`src/rtl/sort_restore.sv`:
```
// sort_restore: inverse of the 3-input ascending sorter.
// Takes a sorted triple (s0<=s1<=s2) plus the permutation that produced it,
// rebuilds the original A/B/C order and streams it out one element per beat.
//
// Ports:
//   clk, rst               clock, synchronous active-high reset
//   in_valid/in_ready      upstream handshake
//   in_s0..in_s2           sorted elements (smallest first)
//   in_perm                {p2,p1,p0}; p_k is the original slot of s_k (0=A,1=B,2=C)
//   out_valid/out_ready    downstream handshake, one beat per element
//   out_data/out_idx       restored element and its slot
//   out_last               marks the slot-C beat
//   err_perm               one-cycle pulse: invalid permutation dropped
//   err_order              one-cycle pulse: unsorted triple dropped
//   err_cnt                saturating count of dropped transactions
//
// Optional feature: define SORT_RESTORE_ORDER_CHECK_EN to also drop
// transactions whose s values are not ascending (unsigned).
module sort_restore #(
    parameter int unsigned WIDTH     = 8,
    parameter int unsigned ERR_CNT_W = 8
) (
    input  logic                 clk,
    input  logic                 rst,
    input  logic                 in_valid,
    output logic                 in_ready,
    input  logic [WIDTH-1:0]     in_s0,
    input  logic [WIDTH-1:0]     in_s1,
    input  logic [WIDTH-1:0]     in_s2,
    input  logic [5:0]           in_perm,
    output logic                 out_valid,
    input  logic                 out_ready,
    output logic [WIDTH-1:0]     out_data,
    output logic [1:0]           out_idx,
    output logic                 out_last,
    output logic                 err_perm,
    output logic                 err_order,
    output logic [ERR_CNT_W-1:0] err_cnt
);

    typedef enum logic [1:0] {IDLE, EMIT_A, EMIT_B, EMIT_C} state_t;

    state_t               state_q, state_d;
    logic [WIDTH-1:0]     data_q [3];
    logic [WIDTH-1:0]     data_d [3];

    logic                 out_valid_d, out_last_d, err_perm_d, err_order_d;
    logic [WIDTH-1:0]     out_data_d;
    logic [1:0]           out_idx_d;
    logic [ERR_CNT_W-1:0] err_cnt_d;

    logic [1:0] p0, p1, p2;
    logic       perm_ok, order_ok, accept, keep;

    assign p0 = in_perm[1:0];
    assign p1 = in_perm[3:2];
    assign p2 = in_perm[5:4];

    // Legal permutation: every slot in range and no two elements sharing a slot.
    assign perm_ok = (p0 != 2'd3) && (p1 != 2'd3) && (p2 != 2'd3) &&
                     (p0 != p1) && (p0 != p2) && (p1 != p2);

`ifdef SORT_RESTORE_ORDER_CHECK_EN
    assign order_ok = (in_s0 <= in_s1) && (in_s1 <= in_s2);
`else
    assign order_ok = 1'b1;
`endif

    // Combinational so a new transaction can enter as the last beat leaves.
    assign in_ready = !rst && ((state_q == IDLE) || ((state_q == EMIT_C) && out_ready));
    assign accept   = in_valid && in_ready;
    assign keep     = accept && perm_ok && order_ok;

    // Next state, buffer and registered-output values.
    always_comb begin
        state_d     = state_q;
        data_d      = data_q;
        out_valid_d = 1'b0;
        out_data_d  = '0;
        out_idx_d   = 2'd0;
        out_last_d  = 1'b0;
        err_perm_d  = accept && !perm_ok;
        err_order_d = accept && !order_ok;
        err_cnt_d   = err_cnt;

        if (accept && !(perm_ok && order_ok) && (err_cnt != '1)) begin
            err_cnt_d = ERR_CNT_W'(err_cnt + 1'b1);
        end

        // Scatter sorted elements back to their original slots.
        if (keep) begin
            data_d[p0] = in_s0;
            data_d[p1] = in_s1;
            data_d[p2] = in_s2;
        end

        case (state_q)
            IDLE:    if (keep) state_d = EMIT_A;
            EMIT_A:  if (out_ready) state_d = EMIT_B;
            EMIT_B:  if (out_ready) state_d = EMIT_C;
            EMIT_C:  if (out_ready) state_d = keep ? EMIT_A : IDLE;
            default: state_d = IDLE;
        endcase

        // Outputs follow the state being entered; buffer is only rewritten on
        // accept, so a stalled beat stays stable.
        case (state_d)
            EMIT_A: begin
                out_valid_d = 1'b1;
                out_idx_d   = 2'd0;
                out_data_d  = data_d[0];
            end
            EMIT_B: begin
                out_valid_d = 1'b1;
                out_idx_d   = 2'd1;
                out_data_d  = data_d[1];
            end
            EMIT_C: begin
                out_valid_d = 1'b1;
                out_idx_d   = 2'd2;
                out_data_d  = data_d[2];
                out_last_d  = 1'b1;
            end
            default: ;
        endcase
    end

    // State, buffer and output registers.
    always_ff @(posedge clk) begin
        if (rst) begin
            state_q   <= IDLE;
            data_q    <= '{default: '0};
            out_valid <= 1'b0;
            out_data  <= '0;
            out_idx   <= 2'd0;
            out_last  <= 1'b0;
            err_perm  <= 1'b0;
            err_order <= 1'b0;
            err_cnt   <= '0;
        end else begin
            state_q   <= state_d;
            data_q    <= data_d;
            out_valid <= out_valid_d;
            out_data  <= out_data_d;
            out_idx   <= out_idx_d;
            out_last  <= out_last_d;
            err_perm  <= err_perm_d;
            err_order <= err_order_d;
            err_cnt   <= err_cnt_d;
        end
    end

endmodule

```
`config.mk`:
```
export PLATFORM = ihp-sg13g2
export DESIGN_NAME = sort_restore
export DESIGN_NICKNAME = d
export VERILOG_FILES = /design/src/rtl/sort_restore.sv
export SDC_FILE = /design/constraint.sdc
export NUM_CORES = 1
export LEC_CHECK = 0
export BUFFER_PORTS_ARGS = -buffer_cell sg13g2_buf_2
export CORE_MARGIN = 25
export CORE_UTILIZATION = 57
export CTS_BUF_LIST = sg13g2_buf_4 sg13g2_buf_8
export CTS_CLUSTER_SIZE = 4
export DETAILED_ROUTE_END_ITERATION = 6
export GPL_TIMING_DRIVEN = 0
export PLACE_DENSITY_LB_ADDON = 0.2
export SLEW_MARGIN = 10
export SYNTH_ARGS = -nofsm -noshare
export SYNTH_HDL_FRONTEND = slang
export SYNTH_SLANG_ARGS = --single-unit
```
`constraint.sdc`:
```
create_clock -name clk -period 2 [get_ports clk]
set_input_delay 0.3 -clock clk [delete_from_list [all_inputs] [get_ports clk]]
set_output_delay 0.3 -clock clk [all_outputs]
set_load 0.01 [all_outputs]
```
==> impl_metrics.json, run 1 <==
{
  "status": "complete, no violations",
  "hp-class": "input pin to flop",
  "wirelength_metal2_um": 6483,
  "yosys.area_share.simple": 0.2153,
  "core_area_sq_um": 9208,
  "finalCriticalPeriod_ns": 1.852,
  "layout_commonest_cell": "buf_2",
  "detailed_place_hpwl_um": 10020,
  "clkSinkCount": 47,
  "io_pins": 57,
  "wl_metal3_um": 5380,
  "wl_per_cell_um": 26.44,
  "synth_comb_area_leader": "simple AND/OR/NAND/NOR gates",
  "dr.pass1.iters": 5,
  "drv_cap": 0,
  "critPathArrivalTime_ns": 1.94,
  "crit_chain": "buf_2 > buf_1 > and2_1 > a21oi_1 > nand2b_2 > nand3b_1 > buf_4 > buf_4 > buf_4 > buf_2 > buf_4 > a21oi_1 > a221oi_1",
  "crit_cells": 13,
  "crit_family": "buffers and inverters",
  "utilization": 0.7159,
  "die-height_um": 148.0,
  "clkTransAtPathRegs_ns": 0.04,
  "ir_worst_vdd_uv": 2457,
  "port_buffers": 52,
  "power_density_nw_per_um2": 282.1,
  "period_share": 0.9262,
  "grt_pass1_vias": 2820,
  "cts_made_buffers": 9,
  "ys_warn_count": 1,
  "slew_headroom": 0.7692,
  "crit_fanout": 8,
  "hold_buffers": 0,
  "place.gp.congestion": 0.5024,
  "cts_htree_levels": 3,
  "root_buffer": "buf_4",
  "slowest_delay_ns": 0.17,
  "critPathKind": "flop to flop",
  "timing.rr.start": "state_q[1]$_SDFF_PP0_",
  "dr_wl_metal4_um": 672,
  "hold_start": "in_s2[3]",
  "clk_latency_ns": 0.23,
  "rows": 25,
  "cp.required_ns": 2.09,
  "grt_use_total": 0.07939,
  "rr_worst_depth": 13,
  "placed_area_sq_um": 6423,
  "clockBufferDepth": 2,
  "slowest_stage": "dfrbpq_1",
  "skew_ns": 0.006820,
  "antenna_found_initial": 0,
  "syn2layout_area_growth_pct": 20.30,
  "drv_fanout": 0,
  "cp_num_buf_inv": 7,
  "nets": 510,
  "seq_area_frac_synth": 0.4202,
  "via_count": 2872,
  "synth_compound_area_frac": 0.1161,
  "avgSynthCellArea_sq_um": 15.75,
  "synthFlopType": "dfrbpq_1",
  "start_util": 0.5951,
  "ant_nets": 0,
  "drive_above_1_share": 0.1558,
  "post-cts-setup-buffer-count": 0,
  "finalHoldViolCount": 0,
  "synth_area_sq_um": 5479,
  "grt_start_max_net_pins": 9,
  "syn_inst": 348,
  "synth-xor-area-share": 0.02649,
  "synthMuxAreaShare": 0.1696,
  "drtIter0Drc": 269,
  "critPathLaunchType": "flop",
  "fp.dieArea_sq_um": 21920,
  "drcViolationCount": 0,
  "cts_tree": "done",
  "antenna_cells": 0,
  "final_cell_mix": "buf_2, mux2_1, dfrbpq_1, tiehi, nor2_1",
  "grt_pass1_wl_um": 19130,
  "fin_area_sq_um": 6592,
  "ys_ff_latch": 47,
  "drt_wl_total_um": 12560,
  "timing.fmax_ghz": 0.5398,
  "via_per_inst": 6.046,
  "setup_viol": 0,
  "worstMarginPinSlew_ns": 0.5786,
  "taps": 0,
  "rsz0062_at_grt": "no",
  "yosysUniqueCellTypes": 32,
  "grt_remaining_overflow": 0,
  "worstSetupStartpoint": "state_q[1]$_SDFF_PP0_",
  "drv_slew": 0,
  "cpMostUsedCell": "buf_4",
  "leakagePower_nw": 198.8,
  "end_kind": "flop",
  "hold_depth": 3,
  "die_w_um": 148.0,
  "power_w": 0.001859
}
[per-layer routing]
layer   up-vias  part of all wire  global-route usage
Metal5        -            0.0019            0.001147
Metal4        2             0.053           0.0002105
Metal3      127              0.43              0.1197
Metal2     1289              0.52              0.2065
Metal1     1454                 -                   -
[power by group]
group          total (W)  internal [W]  switching, W
Clock           0.000369      0.000167      0.000202
Combinational   0.000205     0.0000922      0.000113
Sequential       0.00129       0.00128    0.00000498
Total            0.00186       0.00154      0.000320
[logic make-up (layout without fill, tap and decap cells)]
| group | count (synthesis) | in the layout |
|---|---|---|
| multiplexers | 49 | 49 |
| other | 2 | 48 |
| AO/OA/AOI/OAI | 64 | 64 |
| buffers and inverters | 37 | 118 |
| XOR/XNOR | 10 | 10 |
| flip-flops | 47 | 47 |
| AND/OR/NAND/NOR | 139 | 139 |
[per-stage QoR]
step	setup TNS, ns	hold WS, ns	std cells	worst slack (ns)
floorplan	0	0.2778	394	0.4965
detailed placement	-3.174	0.3046	465	-0.2544
finish	0	0.2599	475	0.1476
global placement	0	0.2959	446	0.07788
global route	0	0.2563	475	0.01094
CTS	0	0.2454	475	0.008337
[worst register-to-register path, stage by stage, from the launching register on]
cell and delay [ns]:
dfrbpq_1 0.17, buf_2 0.08, buf_1 0.14, and2_1 0.12, a21oi_1 0.13, nand2b_2 0.16, nand3b_1 0.09, buf_4 0.14
buf_4 0.12, buf_4 0.13, buf_2 0.11, buf_4 0.13, a21oi_1 0.05, a221oi_1 0.15
[area by class of cell]
class	count	area, sq um
buffer	21	190.5
clock buffer	9	130.6
clock inverter	1	5.443
fill	430	2616
inverter	16	87.09
multi-input combinational	262	2901
sequential	47	2302
tie	48	348.4
timing repair buffer	71	626.0
[final timing paths]
path | end | slack, ns
hold / removal | data_q[3]$_SDFF_PP0_ | 0.26
hold reg to reg | err_cnt[7]$_SDFFE_PP0P_ | 0.32
setup / recovery | data_q[0]$_SDFF_PP0_ | 0.15
setup reg to reg | data_q[0]$_SDFF_PP0_ | 0.15
[sequential cells by signal, indices dropped and copies added (netlist names)]
signal,count
out_valid,1
err_cnt,8
out_last,1
out_data,8
state_q,2
data_q,24
out_idx,2
err_perm,1
[cells in the mapped netlist (all sizes together), types with 6 or more instances]
library cell,n,area (sq um)
o21ai,30,272.2
buf,21,185.1
a221oi,6,87.09
nor2b,6,54.43
nand2b,23,208.7
a22oi,13,141.0
nand2,32,232.2
nor3,7,63.50
a21oi,15,136.1
inv,16,87.09
mux2,47,852.8
and2,7,63.50
dfrbpq,47,2302
nor2,41,297.6
nand3,6,54.43
[timing repair]
item	in CTS	in global routing
endpoints found under the hold margin	0	0
setup endpoints to repair	18	19
pin swaps	0	0
resized for setup	2	6
(Power assumes the default switching activity.)
==> inputs of run 2 (changes only) <==
--- a/config.mk
+++ b/config.mk
@@ -6,5 +6,5 @@
 export NUM_CORES = 1
 export LEC_CHECK = 0
-export BUFFER_PORTS_ARGS = -buffer_cell sg13g2_buf_2
+export BUFFER_PORTS_ARGS = -buffer_cell sg13g2_buf_4
 export CORE_MARGIN = 25
 export CORE_UTILIZATION = 57
==> constraint.sdc (replaced) <==
create_clock -name clk -period 2 [get_ports clk]
set_input_delay 0.3 -clock clk [delete_from_list [all_inputs] [get_ports clk]]
set_output_delay 0.3 -clock clk [all_outputs]
set_load 0.02 [all_outputs]
==> impl_metrics.json, run 2 (synthesis results as in run 1) <==
{
  "via_count": 2873,
  "setup_viol": 0,
  "ir_worst_vdd_uv": 2950,
  "grt_remaining_overflow": 0,
  "grt_use_total": 0.08100,
  "hold_buffers": 0,
  "finalCriticalPeriod_ns": 1.845,
  "gr-usage-metal4": 0,
  "final-seq-area_sq_um": 2302,
  "drive_above_1_share": 0.1572,
  "die_w_um": 148.0,
  "crit_fanout": 8,
  "port_buffers": 52,
  "via_per_inst": 6.023,
  "leakagePower_nw": 184.7,
  "skew_ns": 0.006851,
  "dr.pass1.iters": 4,
  "metal2_usage": 0.2082,
  "regMostFlops": "data_q",
  "detailed_place_hpwl_um": 10270,
  "wl_per_cell_um": 26.89,
  "largest_reg_flops": 24,
  "status": "complete, no violations",
  "root_buffer": "buf_4",
  "hp-class": "input pin to flop",
  "clockBufferDepth": 2,
  "drcViolationCount": 0,
  "die-height_um": 148.0,
  "stdcell_count": 477,
  "top_regs": "data_q x24, err_cnt x8, out_data x8",
  "place.gp.congestion": 0.5012,
  "dp.cells": 465,
  "cts_made_buffers": 9,
  "rsz0062_at_grt": "no",
  "critPathKind": "input pin to flop",
  "cp.required_ns": 2.07,
  "use_metal3": 0.1254,
  "slew_headroom": 0.7708,
  "period_share": 0.9225,
  "power_w": 0.001884,
  "drt_wl_total_um": 12830,
  "drv_cap": 0,
  "nets": 512,
  "grt_start_max_net_pins": 9,
  "drtIter0Drc": 368,
  "cts_tree": "done",
  "power_density_nw_per_um2": 273.8,
  "grt_pass1_wl_um": 19530,
  "top_usage_layer": "Metal2",
  "drv_fanout": 0,
  "cts_htree_levels": 3,
  "grt_pass1_vias": 2847,
  "clk_latency_ns": 0.23,
  "multiInputGateArea_sq_um": 2896,
  "start_util": 0.5951,
  "finalHoldViolCount": 0,
  "layout_commonest_cell": "buf_4",
  "syn2layout_area_growth_pct": 25.60,
  "critPathLaunchType": "input pin",
  "n_fill_cell": 437,
  "clkTransAtPathRegs_ns": 0.05,
  "timing.fmax_ghz": 0.5420,
  "fp.dieArea_sq_um": 21920,
  "final_cell_mix": "buf_4, mux2_1, dfrbpq_1, tiehi, nor2_1",
  "utilization": 0.7474,
  "io_pins": 57,
  "core_area_sq_um": 9208,
  "rows": 25,
  "ant_nets": 0,
  "worstMarginPinSlew_ns": 0.5748,
  "antenna_found_initial": 0,
  "taps": 0,
  "clkSinkCount": 47,
  "drv_slew": 0,
  "end_kind": "flop",
  "antenna_cells": 0,
  "critPathArrivalTime_ns": 1.92
}
run 2: cell count changes in the layout (fill, tap and decap cells not counted), sizes merged:
cell | previous run | this run
buf | 101 | 103
run 2: layout make-up:
type,count,area share
timing repair buffer,73,0.1339
tie,48,0.05062
buffer,21,0.02768
sequential,47,0.3346
clock buffer,9,0.01898
multi-input combinational,262,0.4208
inverter,16,0.01265
clock inverter,1,0.0007909
run 2: final timing paths:
kind                                start                       to  slack (ns)  cells after the start
setup / recovery               in_perm[3]     data_q[0]$_SDFF_PP0_        0.15                     13
hold / removal                   in_s2[3]     data_q[3]$_SDFF_PP0_        0.27                      3
setup reg to reg    state_q[1]$_SDFF_PP0_     data_q[0]$_SDFF_PP0_        0.17                     12
hold reg to reg   err_cnt[7]$_SDFFE_PP0P_  err_cnt[7]$_SDFFE_PP0P_        0.32                      2
run 2: metal layers:
layer   vias up  wire (um)
Metal1     1451          -
Metal2     1272       6415
Metal3      146       5526
Metal4        4        857
Metal5        -         28
run 2: repair_timing:
action,CTS,global route
endpoints found under the hold margin,0,0
gates resized for setup,2,4
setup buffers,2,0
endpoints found under the setup margin,19,10
run 2: worst max-delay path: stages:
cell,delay [ns]
buf_8,0.05
buf_1,0.15
xnor2_1,0.15
or4_2,0.14
nand4_1,0.16
nand3b_1,0.08
buf_4,0.13
buf_4,0.12
buf_2,0.15
buf_2,0.12
buf_2,0.14
a21oi_1,0.06
a221oi_1,0.17
run 2: where the power goes:
part | internal, W | switching, W | total (W)
clock network | 0.000167 | 0.000207 | 0.000375
logic | 0.000107 | 0.000118 | 0.000225
registers | 0.00128 | 0.00000503 | 0.00128
total | 0.00155 | 0.000330 | 0.00188
run 2: through the flow:
stage / area [sq um] / worst slack (ns) / hold slack, ns / setup TNS, ns
finish: 6882 / 0.1550 / 0.2690 / 0
CTS: 6868 / 0.06698 / 0.2613 / 0
global placement: 6568 / 0.07870 / 0.2972 / 0
global route: 6882 / 0.03762 / 0.2547 / 0
floorplan: 5813 / 0.4965 / 0.2778 / 0
detailed placement: 6706 / -0.2557 / 0.2987 / -3.064
